<file path="config.mk">
export PLATFORM = asap7
export DESIGN_NAME = tis_port_reader
export DESIGN_NICKNAME = d
export VERILOG_FILES = /design/src/rtl/tis_port_reader_pkg.sv /design/src/rtl/mux4_1.sv /design/src/rtl/tis_port_reader_prio4.sv /design/src/rtl/tis_port_reader.sv
export SDC_FILE = /design/constraint.sdc
export NUM_CORES = 1
export LEC_CHECK = 0
export BUFFER_PORTS_ARGS = -buffer_cell BUFx2_ASAP7_75t_R
export CORE_UTILIZATION = 45
export CORNER = TC
export CTS_CLUSTER_SIZE = 8
export DETAILED_ROUTE_END_ITERATION = 7
export GPL_TIMING_DRIVEN = 0
export PLACE_DENSITY_LB_ADDON = 0.15
export SLEW_MARGIN = 30
export SYNTH_ARGS = -nofsm -noshare
export SYNTH_HDL_FRONTEND = slang
export SYNTH_HIERARCHICAL = 1
export SYNTH_MINIMUM_KEEP_SIZE = 0
export SYNTH_SLANG_ARGS = --single-unit
</file>
<file path="constraint.sdc">
# times in ps, capacitances in fF
create_clock -name clk -period 450 [get_ports clk]
set_clock_uncertainty 5 [all_clocks]
set_input_delay 112.5 -clock clk [delete_from_list [all_inputs] [get_ports clk]]
set_output_delay 112.5 -clock clk [all_outputs]
set_load 10 [all_outputs]
</file>
<file path="src/rtl/tis_port_reader_pkg.sv">
// Shared constants and types for the TIS-100 port read side.
package tis_port_reader_pkg;

  localparam int DATA_W_DEF = 8;

  // Read source codes as presented on rd_src; 7 decodes as NIL as well.
  localparam logic [2:0] SRC_UP    = 3'd0;
  localparam logic [2:0] SRC_RIGHT = 3'd1;
  localparam logic [2:0] SRC_DOWN  = 3'd2;
  localparam logic [2:0] SRC_LEFT  = 3'd3;
  localparam logic [2:0] SRC_ANY   = 3'd4;
  localparam logic [2:0] SRC_LAST  = 3'd5;
  localparam logic [2:0] SRC_NIL   = 3'd6;

  typedef enum logic [1:0] {
    ST_IDLE = 2'd0,
    ST_WAIT = 2'd1,
    ST_DONE = 2'd2
  } rd_state_t;

  // Resolved view of the latched source for the current cycle.
  typedef struct packed {
    logic [1:0] port;  // port to capture from / ack
    logic       hit;   // that port holds a word this cycle
    logic       zero;  // read completes with 0 and no handshake
  } src_res_t;

endpackage

</file>
<file path="src/rtl/mux4_1.sv">
// Plain 4:1 word mux.
module mux4_1 #(
  parameter int W = 8
) (
  input  logic [1:0]   sel,
  input  logic [W-1:0] d0,
  input  logic [W-1:0] d1,
  input  logic [W-1:0] d2,
  input  logic [W-1:0] d3,
  output logic [W-1:0] y
);

  // select one of four words
  always_comb begin
    y = d0;
    case (sel)
      2'd0: y = d0;
      2'd1: y = d1;
      2'd2: y = d2;
      default: y = d3;
    endcase
  end

endmodule

</file>
<file path="src/rtl/tis_port_reader_prio4.sv">
// Lowest-index pick over four port valids, used to resolve ANY reads.
module tis_port_prio4 (
  input  logic [3:0] valid,
  output logic [1:0] idx,
  output logic       hit
);

  // port 0 has highest priority; idx is 0 when nothing is valid
  always_comb begin
    hit = |valid;
    idx = 2'd0;
    if (valid[0])      idx = 2'd0;
    else if (valid[1]) idx = 2'd1;
    else if (valid[2]) idx = 2'd2;
    else if (valid[3]) idx = 2'd3;
  end

endmodule

</file>
<file path="src/rtl/tis_port_reader.sv">
// Node read port: resolves the read source, performs the valid/ack rendezvous
// with the neighbour writer, stalls the node meanwhile and registers the word.
module tis_port_reader
  import tis_port_reader_pkg::*;
#(
  parameter int DATA_W = DATA_W_DEF
) (
  input  logic              clk,
  input  logic              reset,
  input  logic              rd_req,
  input  logic [2:0]        rd_src,
  input  logic [3:0]        wr_valid,
  input  logic [DATA_W-1:0] in0,
  input  logic [DATA_W-1:0] in1,
  input  logic [DATA_W-1:0] in2,
  input  logic [DATA_W-1:0] in3,
  output logic [3:0]        wr_ack,
  output logic [DATA_W-1:0] rd_data,
  output logic              rd_done,
  output logic              rd_stall,
  output logic [1:0]        last_port
);

  rd_state_t         state, state_nxt;
  logic [2:0]        src_q;
  logic              last_vld;
  logic [1:0]        prio_idx;
  logic              prio_hit;
  src_res_t          res;
  logic [DATA_W-1:0] mux_y;
  logic              cap_port;
  logic              cap_zero;

  tis_port_prio4 u_prio (
    .valid (wr_valid),
    .idx   (prio_idx),
    .hit   (prio_hit)
  );

  mux4_1 #(.W(DATA_W)) u_mux (
    .sel (res.port),
    .d0  (in0),
    .d1  (in1),
    .d2  (in2),
    .d3  (in3),
    .y   (mux_y)
  );

  // resolve the latched source into a port, its valid, or a zero read
  always_comb begin
    res = '{port: src_q[1:0], hit: 1'b0, zero: 1'b0};
    case (src_q)
      SRC_UP, SRC_RIGHT, SRC_DOWN, SRC_LEFT: begin
        res.port = src_q[1:0];
        res.hit  = wr_valid[src_q[1:0]];
      end
      SRC_ANY: begin
        res.port = prio_idx;
        res.hit  = prio_hit;
      end
      SRC_LAST: begin
        if (last_vld) begin
          res.port = last_port;
          res.hit  = wr_valid[last_port];
        end else begin
          res.zero = 1'b1;
        end
      end
      default: res.zero = 1'b1;
    endcase
  end

  // next state, ack pulse and status; an abort wins over a present word
  always_comb begin
    state_nxt = state;
    wr_ack    = '0;
    cap_port  = 1'b0;
    cap_zero  = 1'b0;
    rd_done   = 1'b0;
    rd_stall  = 1'b0;
    case (state)
      ST_IDLE: begin
        if (rd_req) state_nxt = ST_WAIT;
      end
      ST_WAIT: begin
        rd_stall = 1'b1;
        if (!rd_req) begin
          state_nxt = ST_IDLE;
        end else if (res.zero) begin
          cap_zero  = 1'b1;
          state_nxt = ST_DONE;
        end else if (res.hit) begin
          wr_ack[res.port] = 1'b1;
          cap_port         = 1'b1;
          state_nxt        = ST_DONE;
        end
      end
      ST_DONE: begin
        rd_done   = 1'b1;
        state_nxt = ST_IDLE;
      end
      default: state_nxt = ST_IDLE;
    endcase
  end

  // state register
  always_ff @(posedge clk or posedge reset) begin
    if (reset) state <= ST_IDLE;
    else       state <= state_nxt;
  end

  // source is latched at read start so later rd_src changes are ignored
  always_ff @(posedge clk or posedge reset) begin
    if (reset)                           src_q <= SRC_UP;
    else if (state == ST_IDLE && rd_req) src_q <= rd_src;
  end

  // word capture; held until the next completed read
  always_ff @(posedge clk or posedge reset) begin
    if (reset)         rd_data <= '0;
    else if (cap_zero) rd_data <= '0;
    else if (cap_port) rd_data <= mux_y;
  end

  // remember which port won the most recent ANY, for LAST reads
  always_ff @(posedge clk or posedge reset) begin
    if (reset) begin
      last_port <= 2'd0;
      last_vld  <= 1'b0;
    end else if (cap_port && src_q == SRC_ANY) begin
      last_port <= res.port;
      last_vld  <= 1'b1;
    end
  end

endmodule

</file>
<file path="asap7_excerpts/config.mk">
# Some lines of asap7/config.mk
# The design's config.mk overrides what is set with ?=.
export DONT_USE_CELLS          = *x1p*_ASAP7* *xp*_ASAP7*
export DONT_USE_CELLS          += SDF* ICG*
export MIN_ROUTING_LAYER       ?= M2
export MIN_CLK_ROUTING_LAYER   ?= M4
export MAX_ROUTING_LAYER       ?= M7
</file>
<file path="asap7_excerpts/tech.lef">
# Some lines of asap7/lef/asap7_tech_1x_201209.lef
LAYER M2
  TYPE ROUTING ;
  DIRECTION HORIZONTAL ;
  WIDTH 0.018 ;
  PITCH 0.045 0.036 ;
END M2
LAYER M3
  TYPE ROUTING ;
  DIRECTION VERTICAL ;
  PITCH 0.036 ;
  WIDTH 0.018 ;
END M3
LAYER M4
  TYPE ROUTING ;
  DIRECTION HORIZONTAL ;
  PITCH 0.048 ;
  WIDTH 0.024 ;
END M4
LAYER M5
  TYPE ROUTING ;
  DIRECTION VERTICAL ;
  PITCH 0.048 ;
  WIDTH 0.024 ;
END M5
LAYER M6
  TYPE ROUTING ;
  DIRECTION HORIZONTAL ;
  PITCH 0.064 ;
  WIDTH 0.032 ;
END M6
LAYER M7
  TYPE ROUTING ;
  DIRECTION VERTICAL ;
  PITCH 0.064 ;
  WIDTH 0.032 ;
  TYPE ROUTING ;
  DIRECTION VERTICAL ;
END M7
# Some lines of asap7/lef/asap7sc7p5t_28_R_1x_220121a.lef
SITE asap7sc7p5t
  CLASS CORE ;
  SIZE 0.054 BY 0.270 ;
END asap7sc7p5t
</file>
<file path="asap7_excerpts/setRC.tcl">
# Some lines of asap7/setRC.tcl
# kohm/um and fF/um, for estimates until the routed wires are extracted.
set_layer_rc -layer M2 -resistance 4.62311E-02 -capacitance 1.84542E-01
set_layer_rc -layer M3 -resistance 3.63251E-02 -capacitance 1.53955E-01
set_layer_rc -layer M4 -resistance 2.03083E-02 -capacitance 1.89434E-01
set_layer_rc -layer M5 -resistance 1.93005E-02 -capacitance 1.71593E-01
set_layer_rc -layer M6 -resistance 1.18619E-02 -capacitance 1.76146E-01
set_layer_rc -layer M7 -resistance 1.25311E-02 -capacitance 1.47030E-01
set_wire_rc -signal -resistance 3.23151E-02 -capacitance 1.73323E-01
set_wire_rc -clock -resistance 5.13971E-02 -capacitance 1.44549E-01
</file>
<file path="asap7_excerpts/cells.lib">
/* An excerpt, not the whole library; the values are those that the flow read. Cells: for some kinds
   of gate, the type with the most total area after synthesis of run 1. Some cells of the worst
   setup path after synthesis of run 1 are included. Some of that path's arcs have their delay
   table, in full. Further tables are examples, with their first few index points only. All files
   have the units and conditions of the first. Other cells, attributes and tables are omitted. */
/* asap7/lib/NLDM/asap7sc7p5t_INVBUF_RVT_TT_nldm_220122.lib.gz */
library (asap7sc7p5t_INVBUF_RVT_TT_nldm_211120) {
  delay_model : table_lookup;
  capacitive_load_unit (1,ff);
  leakage_power_unit : "1pW";
  time_unit : "1ps";
  voltage_unit : "1V";
  nom_temperature : 25;
  nom_voltage : 0.7;
  operating_conditions (PVT_0P7V_25C) {
    process : 1;
    temperature : 25;
    voltage : 0.7;
  }
  lu_table_template (delay_template_7x7_x1) {
    variable_1 : input_net_transition;
    variable_2 : total_output_net_capacitance;
  }
  cell (INVx1_ASAP7_75t_R) {
    area : 0.04374;
    leakage_power () {
      value : 51.1588;
    }
    pin (Y) {
      direction : output;
      function : "!A";
      timing () {
        related_pin : "A";
        timing_sense : negative_unate;
        timing_type : combinational;
        cell_rise (delay_template_7x7_x1) {
          index_1 ("5, 10, 20, 40, 80, 160, 320");
          index_2 ("0.72, 1.44, 2.88, 5.76, 11.52, 23.04, 46.08");
          values ( \
            "6.90715, 9.84125, 15.5755, 26.9756, 49.6911, 95.0852, 185.841", \
            "8.69936, 11.6159, 17.3129, 28.738, 51.4415, 96.774, 187.526", \
            "11.5932, 15.2686, 21.1646, 32.4575, 55.0418, 100.506, 191.151", \
            "15.6899, 20.6986, 28.2361, 39.9619, 62.513, 107.798, 198.791", \
            "21.0838, 28.1233, 38.7407, 54.3196, 77.9532, 123.03, 213.516", \
            "28.5652, 38.3047, 53.061, 74.7708, 106.1, 154.007, 243.749", \
            "38.8422, 52.0426, 72.259, 102.852, 146.785, 210.057, 305.864" \
          );
        }
      }
    }
    pin (A) {
      direction : input;
      capacitance : 0.619928;
      rise_capacitance : 0.619928;
      fall_capacitance : 0.619647;
    }
  }
}
/* asap7/lib/NLDM/asap7sc7p5t_OA_RVT_TT_nldm_211120.lib.gz */
library (asap7sc7p5t_OA_RVT_TT_nldm_211120) {
  cell (OA211x2_ASAP7_75t_R) {
    area : 0.11664;
    leakage_power () {
      value : 158.446;
    }
    pin (Y) {
      direction : output;
      function : "(A1 * B * C) + (A2 * B * C)";
    }
    pin (A1) {
      direction : input;
      capacitance : 0.488092;
      rise_capacitance : 0.483123;
      fall_capacitance : 0.488092;
    }
    pin (A2) {
      direction : input;
      capacitance : 0.516908;
      rise_capacitance : 0.516651;
      fall_capacitance : 0.516908;
    }
    pin (B) {
      direction : input;
      capacitance : 0.393812;
      rise_capacitance : 0.393812;
      fall_capacitance : 0.387549;
    }
    pin (C) {
      direction : input;
      capacitance : 0.404454;
      rise_capacitance : 0.404454;
      fall_capacitance : 0.395856;
    }
  }
}
/* asap7/lib/NLDM/asap7sc7p5t_SEQ_RVT_TT_nldm_220123.lib */
library (asap7sc7p5t_SEQ_RVT_TT_nldm_220123) {
  power_lut_template (passive_power_template_7x1) {
    variable_1 : input_transition_time;
  }
  cell (DFFASRHQNx1_ASAP7_75t_R) {
    area : 0.37908;
    leakage_power () {
      value : 288.555;
    }
    pin (QN) {
      direction : output;
      function : "IQN";
    }
    pin (CLK) {
      direction : input;
      capacitance : 0.462899;
      rise_capacitance : 0.462899;
      fall_capacitance : 0.461096;
      internal_power () {
        when : "(!D * !RESETN * !SETN * !QN)";
        rise_power (passive_power_template_7x1) {
          index_1 ("5, 10");
          values ( \
            "0.267014, 0.264108" \
          );
        }
      }
    }
    pin (D) {
      direction : input;
      capacitance : 0.561679;
      rise_capacitance : 0.561679;
      fall_capacitance : 0.558755;
    }
    pin (RESETN) {
      direction : input;
      capacitance : 0.73979;
      rise_capacitance : 0.73979;
      fall_capacitance : 0.737324;
    }
    pin (SETN) {
      direction : input;
      capacitance : 1.07945;
      rise_capacitance : 1.07724;
      fall_capacitance : 1.07945;
    }
    ff (IQN,IQNN) {
      clear : "!SETN";
      clocked_on : "CLK";
      next_state : "!D";
      preset : "!RESETN";
    }
  }
}
/* asap7/lib/NLDM/asap7sc7p5t_SIMPLE_RVT_TT_nldm_211120.lib.gz */
library (asap7sc7p5t_SIMPLE_RVT_TT_nldm_211120) {
  lu_table_template (delay_template_7x7_x1) {
    variable_1 : input_net_transition;
    variable_2 : total_output_net_capacitance;
  }
  power_lut_template (power_template_7x7_x1) {
    variable_1 : input_transition_time;
    variable_2 : total_output_net_capacitance;
  }
  cell (NAND2x1_ASAP7_75t_R) {
    area : 0.08748;
    leakage_power () {
      value : 91.2355;
    }
    pin (Y) {
      direction : output;
      function : "(!A) + (!B)";
      internal_power () {
        related_pin : "B";
        rise_power (power_template_7x7_x1) {
          index_1 ("5, 10, 20");
          index_2 ("0.72, 1.44");
          values ( \
            "0.193895, 0.201608", \
            "0.186267, 0.19231", \
            "0.178721, 0.183319" \
          );
        }
      }
    }
    pin (A) {
      direction : input;
      capacitance : 0.990183;
      rise_capacitance : 0.990183;
      fall_capacitance : 0.953971;
    }
    pin (B) {
      direction : input;
      capacitance : 0.990331;
      rise_capacitance : 0.988843;
      fall_capacitance : 0.990331;
    }
  }
  cell (OR3x1_ASAP7_75t_R) {
    area : 0.08748;
    pin (Y) {
      direction : output;
      function : "(A) + (B) + (C)";
      timing () {
        related_pin : "C";
        timing_sense : positive_unate;
        timing_type : combinational;
        cell_fall (delay_template_7x7_x1) {
          index_1 ("5, 10, 20, 40, 80, 160, 320");
          index_2 ("0.72, 1.44, 2.88, 5.76, 11.52, 23.04, 46.08");
          values ( \
            "27.9606, 31.5357, 37.4773, 47.77, 66.8839, 104.335, 178.991", \
            "29.074, 32.6708, 38.621, 48.8835, 68.0187, 105.477, 180.134", \
            "31.1625, 34.7543, 40.6799, 50.9759, 70.111, 107.56, 182.219", \
            "34.8504, 38.4776, 44.4442, 54.7112, 73.8859, 111.315, 185.969", \
            "40.131, 43.9123, 50.0861, 60.5315, 79.814, 117.305, 191.944", \
            "47.9471, 51.9898, 58.5046, 69.3361, 88.8213, 126.511, 201.259", \
            "60.1479, 64.6324, 71.6151, 82.9485, 102.859, 140.383, 215.225" \
          );
        }
      }
    }
    pin (A) {
      direction : input;
      capacitance : 0.591509;
      rise_capacitance : 0.591509;
      fall_capacitance : 0.589412;
    }
    pin (B) {
      direction : input;
      capacitance : 0.553062;
      rise_capacitance : 0.541743;
      fall_capacitance : 0.553062;
    }
    pin (C) {
      direction : input;
      capacitance : 0.553348;
      rise_capacitance : 0.540973;
      fall_capacitance : 0.553348;
    }
  }
}
</file>
# [Use of the excerpt's cells after synthesis of run 1]
[synth_cell_usage] cell="DFFASRHQNx1" count=16 area_um2=6.065
[synth_cell_usage] cell="NAND2x1" count=25 area_um2=2.187
[synth_cell_usage] cell="OA211x2" count=18 area_um2=2.100
[synth_cell_usage] cell="INVx1" count=39 area_um2=1.706
[synth_cell_usage] cell="OR3x1" count=4 area_um2=0.350
[synth_cell_usage] cell="types not in the excerpt (21)" count=62 area_um2=7.115
[synth_cell_usage] cell="total" count=164 area_um2=19.523

# [Slew, load and delay along the worst setup path after synthesis of run 1]
# OpenSTA, ideal clock, no wires.
[synth_launch] kind="input to output" input_arrival_ps=112.5
[synth_path_arcs] cell="INVx1" pins="A -> Y" edge_in_out="fall -> rise" input_slew_ps=0.0 load_fF=0.96 arc_delay_ps=6.1 t_out_ps=118.6
[synth_path_arcs] cell="AOI21x1" pins="A2 -> Y" edge_in_out="rise -> fall" input_slew_ps=10.0 load_fF=1.01 arc_delay_ps=9.9 t_out_ps=128.5
[synth_path_arcs] cell="NOR2x1" pins="B -> Y" edge_in_out="fall -> rise" input_slew_ps=12.2 load_fF=0.62 arc_delay_ps=9.9 t_out_ps=138.4
[synth_path_arcs] cell="INVx1" pins="A -> Y" edge_in_out="rise -> fall" input_slew_ps=11.5 load_fF=0.55 arc_delay_ps=7.5 t_out_ps=145.8
[synth_path_arcs] cell="OR3x1" pins="C -> Y" edge_in_out="fall -> fall" input_slew_ps=7.2 load_fF=0.39 arc_delay_ps=26.8 t_out_ps=172.6
[synth_path_arcs] cell="AO22x1" pins="B1 -> Y" edge_in_out="fall -> fall" input_slew_ps=9.9 load_fF=1.80 arc_delay_ps=30.8 t_out_ps=203.4
[synth_path_arcs] cell="INVx1" pins="A -> Y" edge_in_out="fall -> rise" input_slew_ps=18.7 load_fF=5.58 arc_delay_ps=31.3 t_out_ps=234.7
[synth_path_arcs] cell="AND3x1" pins="A -> Y" edge_in_out="rise -> rise" input_slew_ps=51.4 load_fF=10.00 arc_delay_ps=72.0 t_out_ps=306.7
[synth_path_end] t_arrival_ps=306.7 required_ps=332.5 setup_slack_ps=25.8

==> results.rst, run 1 <==
.. list-table::
   :header-rows: 1

   * - Metric
     - Value
   * - Clock transition at the registers of the reported paths
     - approximately 28 ps
   * - Worst vdd ir
     - roughly 0.0028 V
   * - Area used by sequential logic in the layout
     - about 6 sq um
   * - DIE AREA
     - 73.7 sq um
   * - Most crowded layer after global routing
     - M2
   * - Global-route wire length before repair
     - between 600 and 700 um
   * - Final weighted congestion of routability-driven global placement
     - 0.523
   * - Area of the mapped netlist
     - 19.5 sq um
   * - Residual overflow from global routing
     - 0
   * - Number of placement rows
     - 24
   * - ANT cells
     - 0
   * - Post-route cell area
     - ~27 sq um
   * - Area growth from synthesis to final layout
     - 38.6%
   * - Area used by multi-input combinational logic
     - ~11 sq um
   * - Arrival time worst endpoint
     - 324 ps
   * - Most frequent cell after synthesis
     - INVx1_ASAP7_75t_R
   * - Transition time at the pin with the least slew margin
     - 131 ps
   * - Gate Count Post-Synth
     - between 150 and 200
   * - Placed instance area
     - roughly 26 sq um
   * - Synth area leader
     - DFFASRHQNx1_ASAP7_75t_R
   * - Boundary pin count
     - 58
   * - Wirelength, routed
     - between 400 and 500 um
   * - Warning count from the yosys run
     - 34
   * - Kind of critical path
     - input port to primary output
   * - Clock tree from TritonCTS
     - built
   * - Maximum clock insertion buffer count
     - 2
   * - Average cell area after synthesis
     - ~0.12 sq um
   * - Number of global-route vias before repair
     - 1,535
   * - Main flop type after synthesis
     - DFFASRHQNx1_ASAP7_75t_R
   * - Detail Route M3 WL
     - roughly 170 um
   * - Highest achievable clock rate
     - approximately 2.3 GHz
   * - Die X
     - ~8.6 um
   * - Final worst path period share
     - between 90% and 100%
   * - Number of port buffers
     - 57
   * - Largest driver fanout on the critical path
     - 12
   * - Die Ht
     - 8.59 um
   * - Final setup viols
     - 0
   * - Detailed placement HPWL
     - 341 um
   * - Aggregate global-route resource usage
     - between 6 and 7%
   * - Starting Density
     - 46.1%
   * - PwrDens
     - about 15,000 nW/um^2
   * - Final total power
     - 0.414 mW
   * - Most frequent cells after synthesis
     - 39 x INVx1_ASAP7_75t_R, 25 x NAND2x1_ASAP7_75t_R, 18 x OA211x2_ASAP7_75t_R
   * - Library cell used as clock root buffer
     - BUFx2_ASAP7_75t_R
   * - Post-detailed-route wirelength per cell
     - 1.37 um
   * - CP endpoint kind
     - primary output
   * - Number of buffers inserted during clock tree synthesis
     - 3
   * - Final period demand of the worst path
     - 441 ps
   * - Post-route DRC violation count
     - 0
   * - Flop-to-flop setup slack
     - about 100 ps
   * - Global-route M2 utilization
     - between 10% and 20%
   * - Hold Buf Count CTS
     - 0
   * - Nature of the critical path startpoint
     - input port
   * - Fraction of synthesized cell area taken by the top area cell type
     - slightly above 30%
   * - Remaining number of nets flagged by the antenna check after routing
     - 0
   * - M4 capacity usage during global routing
     - 2.58%
   * - Fraction of the yosys area taken by sequential cells
     - 31.1%
   * - Required time worst endpoint
     - 333 ps
   * - Leakage power total
     - around 21 nW
   * - Synth top area cells
     - DFFASRHQNx1_ASAP7_75t_R 31%, NAND2x1_ASAP7_75t_R 11%, OA211x2_ASAP7_75t_R 11%
   * - Vias post-DR
     - about 1,700
   * - Average vias per placed instance
     - around 5.7
   * - Worst min-delay path category
     - register to register
   * - Status
     - finished, final reports clean
   * - Fraction of final layout cells sized beyond drive strength 1
     - approximately half
   * - Slew Limit Fails
     - 0
   * - Share of async-settable or async-resettable flops after synthesis
     - 100%
   * - Largest net degree at the start of global routing
     - 17
   * - TritonCTS sink count
     - 16
   * - Remaining max-slew budget at the tightest pin
     - between 50 and 60%
   * - GR Util M3
     - a little under an eighth
   * - Max cap viols
     - 0
   * - Wire length on M4
     - about 37 um
   * - Number of filler cells placed in the layout
     - between 200 and 300
   * - Hold Vio Cnt, Final
     - 0
   * - Later-pin clock latency in the skew report
     - 43 ps
   * - Synthesis-stage register bit count
     - 16
   * - M2 routed wirelength after detailed routing
     - approximately 150 um
   * - CORE AREA
     - around 42 sq um
   * - Number of nets in the finished design
     - 290
   * - Total iterations of the first detailed-routing run
     - 4
   * - H-tree level count
     - 1
   * - Drt initial violations
     - 39
   * - Distinct cell type count after synthesis
     - 26
critical path, stage by stage:
cell	delay [ps]
BUFx2_ASAP7_75t_R	22
INVx1_ASAP7_75t_R	13
AOI21x1_ASAP7_75t_R	11
NOR2x1_ASAP7_75t_R	11
INVx1_ASAP7_75t_R	8
OR3x1_ASAP7_75t_R	28
AO22x1_ASAP7_75t_R	37
INVx3_ASAP7_75t_R	23
AND3x1_ASAP7_75t_R	32
BUFx6f_ASAP7_75t_R	24
what timing repair did:
| item | CTS | global route |
|---|---|---|
| setup buffers | 3 | 4 |
| setup endpoints to repair | 4 | 4 |
| resized for setup | 4 | 10 |
| pin swaps | 1 | 3 |
registers in the layout, indices dropped and copies added (netlist names):
signal     flops
state          2
rd_data        8
last_port      2
last_vld       1
src_q          3
power by group:
part           internal [mW]  switching, mW
Clock                 0.0143         0.0130
Combinational          0.129          0.179
Sequential            0.0662         0.0121
Total                  0.210          0.204
kinds of logic (layout without fill, tap and decap cells):
kind of cell           count (synthesis)  after routing  share of synthesized area (%)
other                                  1             16                          0.224
DFF                                   16             16                           31.1
and+or+nand+nor                       54             54                           27.3
buffers and inverters                 48            116                           13.8
AOI/OAI and AO/OA                     45             45                           27.6
cell type report:
type                            count  area share (%)
Sequential cell                    16            22.4
Buffer                              6            2.96
Clock buffer                        4            1.45
Multi-Input combinational cell     99            39.6
Tie cell                           16            2.59
Timing Repair Buffer               64            18.7
Tap cell                           48            5.17
Inverter                           42            7.11
layout by cell type, fill, tap and decap left out, types with 2 or more instances in the layout:
cell type,n
BUFx3_ASAP7_75t_R,7
AO22x2_ASAP7_75t_R,8
INVx1_ASAP7_75t_R,38
DFFASRHQNx1_ASAP7_75t_R,16
NOR2x1_ASAP7_75t_R,4
TIEHIx1_ASAP7_75t_R,16
NAND2x1_ASAP7_75t_R,25
INVx3_ASAP7_75t_R,2
AO21x1_ASAP7_75t_R,2
AND2x2_ASAP7_75t_R,3
INVx2_ASAP7_75t_R,2
BUFx6f_ASAP7_75t_R,9
OA211x2_ASAP7_75t_R,18
BUFx2_ASAP7_75t_R,57
AND3x1_ASAP7_75t_R,6
NOR2x2_ASAP7_75t_R,8
OA21x2_ASAP7_75t_R,9
AOI21x1_ASAP7_75t_R,4
OR3x1_ASAP7_75t_R,4
stage by stage:
| stage | setup slack [ps] | TNS, ps | instances | util, % | hold WS, ps |
|---|---|---|---|---|---|
| floorplan | 25.8 | 0 | 179 | - | 51.4 |
| global placement | -19.1 | -50.4 | 284 | 60.8 | 54.8 |
| detailed placement | -19.8 | -50.3 | 284 | 60.8 | 57.1 |
| CTS | 3.15 | 0 | 291 | 62.5 | 55.9 |
| global route | -0.573 | -1.11 | 295 | 63.9 | 57.9 |
| finish | 8.94 | 0 | 295 | 63.9 | 54.6 |
metal layers:
| metal | vias up | part of all wire, % |
|---|---|---|
| M7 | - | 0 |
| M6 | 0 | 0 |
| M5 | 0 | 11 |
| M4 | 42 | 9.2 |
| M3 | 111 | 42 |
| M2 | 835 | 38 |
| M1 | 686 | - |
final timing paths:
| check | from | to | cells after the start |
|---|---|---|---|
| worst max register to register | src_q[2] | rd_data[6] | 9 |
| worst min register to register | last_vld | last_vld | 1 |
| worst max-delay path | wr_valid[2] | wr_ack[3] | 10 |
| max in group asynchronous | reset | rd_data[5] | 2 |
| min in group asynchronous | reset | src_q[0] | 2 |
| worst min-delay path | last_vld | last_vld | 1 |
No activity file was read; power rests on OpenSTA's default activity.
==> inputs of run 2 (changes only) <==
- SETUP_SLACK_MARGIN: not set -> 50.0
==> run 2 against run 1 <==
Effect of this change: routed wire length did not move; sequential share of layout area fell by 1.3 points; core utilization rose by 3.9 points; combinational power rose by 7.1%; first-iteration DRC count fell by 2.6%; clock power barely moved; cell count rose by 2.4%; count of clock-buffer cells in the layout did not move; setup slack improved by 3.4 ps; critical path type unchanged; largest power group unchanged.
==> results.rst, run 2 (synthesized netlist as in run 1, its figures left out) <==
.. list-table::
   :header-rows: 1

   * - Metric
     - Value
   * - Number of placement rows
     - 24 (unchanged)
   * - Clock tree from TritonCTS
     - built
   * - Boundary pin count
     - 58 (unchanged)
   * - Detailed placement HPWL
     - 327 um (-4.0%)
   * - Required time worst endpoint
     - 333 ps (about the same)
   * - Largest net degree at the start of global routing
     - 17 (unchanged)
   * - CORE AREA
     - 42.3 sq um (unchanged)
   * - TNS Setup
     - 0 ps (unchanged)
   * - Number of port buffers
     - 57 (unchanged)
   * - Aggregate global-route resource usage
     - 6.98% (+0.057 points)
   * - CP Buf/Inv Count
     - 3 (-2)
   * - Leakage power total
     - 24.3 nW (+17%)
   * - Final setup viols
     - 0 (unchanged)
   * - Transition time at the pin with the least slew margin
     - 135 ps (+3.64 ps)
   * - Status
     - finished, final reports clean
   * - Arrival time worst endpoint
     - 320 ps (-3 ps)
   * - ANT cells
     - 0 (unchanged)
   * - Number of filler cells placed in the layout
     - 250 (-3.5%)
   * - Clock transition at the registers of the reported paths
     - 29 ps (about the same)
   * - Post-detailed-route wirelength per cell
     - 1.33 um (-2.3%)
   * - Slew Limit Fails
     - 0 (unchanged)
   * - Minimum hold slack
     - 53.9 ps (-0.689 ps)
   * - Delay-heaviest family, CP
     - simple AND/OR/NAND/NOR gates
   * - Hold Vio Cnt, Final
     - 0 (unchanged)
   * - Biggest register
     - rd_data
   * - PwrDens
     - 15,200 nW/um^2 (-0.63%)
   * - Number of buffers inserted during clock tree synthesis
     - 3 (unchanged)
   * - Largest registers ranked by flip-flop count
     - rd_data (8), src_q (3)
   * - Remaining number of nets flagged by the antenna check after routing
     - 0 (unchanged)
   * - Remaining max-slew budget at the tightest pin
     - 57.9% (-1.1 points)
   * - Library cell used as clock root buffer
     - BUFx2_ASAP7_75t_R
   * - Worst vdd ir
     - 0.00251 V (-9.9%)
   * - Wire length on M4
     - 38 um (+2.7%)
   * - Final period demand of the worst path
     - 438 ps (-3.35 ps)
   * - Number of nets in the finished design
     - 297 (+2.4%)
   * - Die Ht
     - 8.59 um (unchanged)
   * - Final total power
     - 0.436 mW (+5.5%)
   * - Maximum clock insertion buffer count
     - 2 (unchanged)
   * - Top Layer Used
     - M5
   * - Number of flip-flops under the largest register name
     - 8 (unchanged)
   * - Area growth from synthesis to final layout
     - 47.1%
   * - Vias post-DR
     - 1,703 (+1.7%)
   * - DIE AREA
     - 73.7 sq um (unchanged)
   * - TritonCTS sink count
     - 16 (unchanged)
   * - Total iterations of the first detailed-routing run
     - 3 (-1)
   * - CP endpoint kind
     - primary output
   * - Largest driver fanout on the critical path
     - 5 (-7)
   * - Post-route DRC violation count
     - 0 (unchanged)
   * - Kind of critical path
     - input port to primary output
   * - Average vias per placed instance
     - 5.64 (-0.63%)
   * - Critical-path top delay cell
     - OR3x1_ASAP7_75t_R
   * - Fraction of final layout cells sized beyond drive strength 1
     - 55.5% (+3.7 points)
   * - Later-pin clock latency in the skew report
     - 44 ps (about the same)
   * - Hold Buf Count CTS
     - 0 (unchanged)
   * - Starting Density
     - 46.1% (unchanged)
   * - Final weighted congestion of routability-driven global placement
     - 0.510 (-2.6%)
   * - Detail Route M3 WL
     - 167 um (-1.8%)
   * - M2 routed wirelength after detailed routing
     - 157 um (+3.3%)
   * - Nature of the critical path startpoint
     - input port
   * - Most common cell after layout, fill and taps aside
     - BUFx2_ASAP7_75t_R
   * - Highest achievable clock rate
     - 2.28 GHz (+0.77%)
   * - Die X
     - 8.59 um (unchanged)
   * - H-tree level count
     - 1 (unchanged)
   * - Drt initial violations
     - 38 (-2.6%)
   * - RSZ-0062 raised after global routing
     - yes
   * - Max cap viols
     - 0 (unchanged)
   * - Slowest stage delay, CP
     - 38 ps (about the same)
   * - CP cell instances
     - BUFx2 -> NAND2x1 -> OA211x2 -> OR3x1 -> AOI21x1 -> BUFx3 -> AND3x4 -> BUFx12f
   * - Wirelength, routed
     - 403 um (unchanged)
   * - Final worst path period share
     - 97.3% (-0.75 points)
   * - Number of global-route vias before repair
     - 1,560 (+1.6%)
   * - Commonest cells after routing, fill and taps aside
     - 55 x BUFx2_ASAP7_75t_R, 37 x INVx1_ASAP7_75t_R, 25 x NAND2x1_ASAP7_75t_R, 18 x OA211x2_ASAP7_75t_R
   * - Worst min-delay path category
     - register to register
   * - Residual overflow from global routing
     - 0 (unchanged)
   * - Global-route wire length before repair
     - 678 um (+2.7%)
-- run 2: worst paths after layout --
path                              from          to  slack, ps  depth (start not counted)
max in group asynchronous        reset  rd_data[1]        322                          2
setup reg to reg              src_q[2]  rd_data[2]        103                         10
min in group asynchronous        reset  rd_data[7]         90                          2
hold / removal                last_vld    last_vld         54                          1
hold reg to reg               last_vld    last_vld         54                          1
setup / recovery           wr_valid[2]   wr_ack[0]         12                          8
-- run 2: per-layer routing --
layer  vias to the layer above  global-route usage (%)
M3                         106                    11.8
M7                           -                       0
M2                         861                    15.6
M1                         700                       -
M4                          36                    2.08
M6                           0                       0
M5                           0                    5.11
-- run 2: metrics by stage --
stage / worst slack, ps / instance area (sq um) / utilization [%] / cells
3_3_place_gp: -17.9 / 26.1 / 61.7 / 284
4_1_cts: 12.0 / 28.1 / 66.3 / 296
5_1_grt: 6.44 / 28.7 / 67.8 / 302
2_1_floorplan: 46.5 / 20.6 / - / 179
6_report: 12.3 / 28.7 / 67.8 / 302
3_5_place_dp: -17.4 / 26.1 / 61.7 / 284
-- run 2: power breakdown --
group	switching, mW	internal (mW)	total (mW)
Clock	0.0129	0.0143	0.0272
Combinational	0.185	0.146	0.330
Sequential	0.0125	0.0662	0.0787
-- run 2: area by class of cell --
cell class | count | area (sq um) | area share (%)
inverter | 42 | 1.94 | 6.75
tie | 16 | 0.700 | 2.44
multi-input combinational | 99 | 11.2 | 39.0
clock buffer | 4 | 0.394 | 1.37
timing repair buffer | 71 | 6.23 | 21.7
buffer | 6 | 0.802 | 2.79
sequential | 16 | 6.07 | 21.1
tap | 48 | 1.40 | 4.87
-- run 2: timing repair --
| item | in CTS | in global routing |
|---|---|---|
| hold endpoints to repair | 0 | 0 |
| pin swaps | 4 | 3 |
| gates resized for setup | 19 | 3 |
| endpoints found under the setup margin | 4 | 4 |
| setup buffers | 8 | 6 |
==> inputs of run 3 (changes only) <==
- SYNTH_HIERARCHICAL: 1 -> not set
- SYNTH_MINIMUM_KEEP_SIZE: 0 -> not set
==> run 3 against run 2 <==
Effect of this change: the flow now finishes with violations (setup timing); flip-flop and latch count stayed put; sequential share of layout area grew 2.9 points; non-clock buffer count down 8; core utilization rose by 1.8 points; first-iteration DRC count down 21%; count of clock-buffer cells in the layout unchanged; sequential power down 1%; via count shrank 2.8%; synthesized cell count shrank 15%; fmax is 5.3% lower; cell count fell by 12%; critical endpoint unchanged; largest power group unchanged.
==> results.rst, run 3 <==
.. list-table::
   :header-rows: 1

   * - Metric
     - Value
   * - Area fraction in compound gates after synthesis
     - 28.5% (+0.87 points)
   * - Largest driver fanout on the critical path
     - 5 (unchanged)
   * - Largest registers ranked by flip-flop count
     - rd_data (8), src_q (3)
   * - Delay-heaviest family, CP
     - compound AO/OA/AOI/OAI gates
   * - Required time worst endpoint
     - 333 ps (about the same)
   * - Final setup viols
     - 4 (+4)
   * - Fraction of final layout cells sized beyond drive strength 1
     - 53.8% (-1.7 points)
   * - Worst Setup Slack post-DPL
     - -32.4 ps (-15.1 ps)
   * - Placed cell count
     - 255 (-10%)
   * - Hold Buf Count CTS
     - 0 (unchanged)
   * - Post-synthesis share of cell area spent on xor and xnor gates
     - 0% (unchanged)
   * - Final standard cell count with taps included and fillers excluded
     - 265 (-12%)
   * - Status
     - finished with violations
   * - Violations in the final reports
     - setup timing
   * - Area growth from synthesis to final layout
     - 47.8%
   * - Main flop type after synthesis
     - DFFASRHQNx1_ASAP7_75t_R
   * - Post-detailed-route wirelength per cell
     - 1.62 um (+21%)
   * - Number of nets in the finished design
     - 264 (-11%)
   * - Flop-to-flop setup slack
     - 113 ps (+10 ps)
   * - Gate Count Post-Synth
     - 139 (-15%)
   * - Worst setup margin
     - -12.0 ps (-24.3 ps)
   * - Starting Density
     - 47.1% (+1.0 points)
   * - CP cell instances
     - BUFx3 -> AND2x4 -> AO21x1 -> AO32x1 -> OR3x1 -> OA21x2 -> BUFx6f -> AND3x4 -> BUFx12f
   * - Fraction of the yosys area taken by sequential cells
     - 35.5% (+4.4 points)
   * - Slowest stage delay, CP
     - 71 ps (+33 ps)
   * - Kind of critical path
     - register to primary output
   * - Remaining max-slew budget at the tightest pin
     - 56.1% (-1.8 points)
   * - Clock transition at the registers of the reported paths
     - 30 ps (about the same)
   * - Synth area leader
     - DFFASRHQNx1_ASAP7_75t_R
   * - Final worst path period share
     - 103% (+5.4 points)
   * - Commonest cells after routing, fill and taps aside
     - 59 x BUFx2_ASAP7_75t_R, 18 x AO21x1_ASAP7_75t_R, 17 x INVx1_ASAP7_75t_R, 16 x DFFASRHQNx1_ASAP7_75t_R, 16 x TIEHIx1_ASAP7_75t_R
   * - Largest net degree at the start of global routing
     - 17 (unchanged)
   * - Drt initial violations
     - 30 (-21%)
   * - Hold path depth
     - 2 (+1)
   * - Final weighted congestion of routability-driven global placement
     - 0.520 (+2.0%)
   * - Post-route DRC violation count
     - 0 (unchanged)
   * - CP Buf/Inv Count
     - 3 (unchanged)
   * - Number of global-route vias before repair
     - 1,612 (+3.3%)
   * - Residual overflow from global routing
     - 0 (unchanged)
   * - Worst vdd ir
     - 0.00367 V (+46%)
   * - Final period demand of the worst path
     - 462 ps (+24.3 ps)
   * - RSZ-0062 raised after global routing
     - yes
   * - Share of async-settable or async-resettable flops after synthesis
     - 100% (unchanged)
   * - Endpoint of the worst hold path
     - rd_data[7]
   * - Aggregate global-route resource usage
     - 8.02% (+1.0 points)
   * - Total iterations of the first detailed-routing run
     - 3 (unchanged)
   * - Critical-path top delay cell
     - DFFASRHQNx1_ASAP7_75t_R
   * - Average cell area after synthesis
     - 0.123 sq um (+3.3%)
   * - Die Ht
     - 8.16 um (-4.9%)
   * - PwrDens
     - 14,300 nW/um^2 (-5.7%)
   * - Area of the mapped netlist
     - 17.1 sq um (-12%)
   * - Transition time at the pin with the least slew margin
     - 141 ps (+5.90 ps)
   * - Synthesis-stage register bit count
     - 16 (unchanged)
   * - Remaining number of nets flagged by the antenna check after routing
     - 0 (unchanged)
   * - Distinct cell type count after synthesis
     - 23 (-12%)
   * - Synth top area cells
     - DFFASRHQNx1_ASAP7_75t_R 35%, AO21x1_ASAP7_75t_R 9.2%, AO32x1_ASAP7_75t_R 7.5%
   * - Boundary pin count
     - 58 (unchanged)
   * - Detailed placement HPWL
     - 333 um (+1.8%)
   * - Average vias per placed instance
     - 6.25 (+11%)
   * - Adder-cell share of the synthesized area
     - 0% (unchanged)
   * - Highest achievable clock rate
     - 2.16 GHz (-5.3%)
   * - Number of flip-flops under the largest register name
     - 8 (unchanged)
   * - Hold path startpoint
     - rd_data[7]
   * - Fraction of synthesized cell area taken by the top area cell type
     - 35.5% (+4.4 points)
   * - Global-route wire length before repair
     - 684 um (+0.88%)
   * - Largest family of logic cells by synthesized area
     - compound AO/OA/AOI/OAI gates
   * - CP endpoint kind
     - primary output
   * - Maximum clock insertion buffer count
     - 2 (unchanged)
   * - Slew Limit Fails
     - 0 (unchanged)
   * - Most common cell after layout, fill and taps aside
     - BUFx2_ASAP7_75t_R
   * - H-tree level count
     - 1 (unchanged)
   * - Arrival time worst endpoint
     - 345 ps (+24 ps)
   * - Hold Vio Cnt, Final
     - 0 (unchanged)
   * - TritonCTS sink count
     - 16 (unchanged)
   * - Number of placement rows
     - 22 (-8.3%)
   * - Nature of the critical path startpoint
     - register
   * - Area fraction in and, or, nand and nor cells after synthesis
     - 27.0% (-0.30 points)
   * - ANT cells
     - 0 (unchanged)
   * - Die X
     - 8.16 um (-4.9%)
   * - Worst min-delay path category
     - register to register
   * - DIE AREA
     - 66.6 sq um (-9.6%)
   * - Warning count from the yosys run
     - 1 (-97%)
   * - Vias post-DR
     - 1,655 (-2.8%)
   * - Leakage power total
     - 21.6 nW (-11%)
   * - CORE AREA
     - 36.2 sq um (-14%)
   * - Worst flop-to-flop path startpoint
     - src_q[0]
   * - Most frequent cells after synthesis
     - 18 x AO21x1_ASAP7_75t_R, 18 x INVx1_ASAP7_75t_R, 16 x DFFASRHQNx1_ASAP7_75t_R
   * - FF-to-FF path depth
     - 8 (-2)
   * - Max cap viols
     - 0 (unchanged)
   * - Biggest register
     - rd_data
   * - Endpoint of the worst register-to-register path
     - rd_data[7]
   * - Clock tree from TritonCTS
     - built
   * - Number of port buffers
     - 57 (unchanged)
   * - Number of buffers inserted during clock tree synthesis
     - 3 (unchanged)
   * - Final Util
     - 69.7% (+1.8 points)
   * - Later-pin clock latency in the skew report
     - 44 ps (about the same)
   * - Library cell used as clock root buffer
     - BUFx2_ASAP7_75t_R
   * - Wirelength, routed
     - 428 um (+6.2%)
## run 3: cell count changes in the layout (fill, tap and decap cells not counted), sizes merged, moves of 9 or more
cell and change:
AO22 -9, NOR2 -10, AO32 +11, INV -22
OA211 -17, AND2 +10, OR2 +10, AO21 +16
NAND2 -15
## run 3: logic make-up after synthesis
| family | Yosys count |
|---|---|
| flip-flops | 16 |
| AO/OA/AOI/OAI | 45 |
| other | 1 |
| buffers and inverters | 26 |
| AND/OR/NAND/NOR | 51 |
## run 3: power breakdown
part	total [mW]	switching, mW	internal (mW)
logic	0.256	0.149	0.107
clock network	0.0282	0.0139	0.0143
registers	0.0777	0.0107	0.0670
total	0.362	0.174	0.188
## run 3: what timing repair did
item | CTS | global route
hold endpoints to repair | 0 | 0
pin swaps | 2 | 2
setup endpoints to repair | 4 | 4
resized for setup | 16 | 0
setup buffers | 6 | 0
## run 3: worst max-delay path by stage
stage	start	endpoint	slack [ps]	depth (start not counted)
after floorplan	wr_valid[1]	wr_ack[0]	30	6
after global placement	wr_valid[2]	wr_ack[0]	-31	9
after detailed placement	wr_valid[2]	wr_ack[0]	-32	9
after CTS	src_q[0]	wr_ack[0]	-13	9
after global routing	src_q[0]	wr_ack[0]	-21	9
final	src_q[0]	wr_ack[0]	-12	9
## run 3: cell type report
cell class / count / area (sq um)
fillers: 214 / 11.0
multi-input cells: 96 / 9.90
flip-flops and latches: 16 / 6.07
repair buffers: 63 / 5.32
well taps: 44 / 1.28
inverters: 20 / 0.933
tie cells: 16 / 0.700
plain buffers: 6 / 0.656
clock buffers: 4 / 0.394
## run 3: routing by layer
layer	part of all wire, %	vias up	global-route usage, %	routed length [um]
M2	33	863	15.2	141
M6	0	0	0	0
M3	46	118	15.7	195
M4	9.3	41	2.72	40
M5	12	0	6.04	50
M7	0	-	0	0
M1	-	633	-	-
## run 3: metrics by stage
stage          area, sq um  hold slack, ps  TNS (ps)  power, mW
2_1_floorplan         18.2            67.0         0      0.283
3_3_place_gp          23.7            62.6      -111      0.320
3_5_place_dp          23.7            63.4      -117      0.323
4_1_cts               25.3            61.9     -39.8      0.362
5_1_grt               25.3            64.0     -72.3      0.373
6_report              25.3            62.0     -37.2      0.362
## run 3: worst min-delay path, cell delays in order, from the launching register on
cell                     delay (ps)
DFFASRHQNx1_ASAP7_75t_R          56
INVx1_ASAP7_75t_R                10
AO32x1_ASAP7_75t_R               20
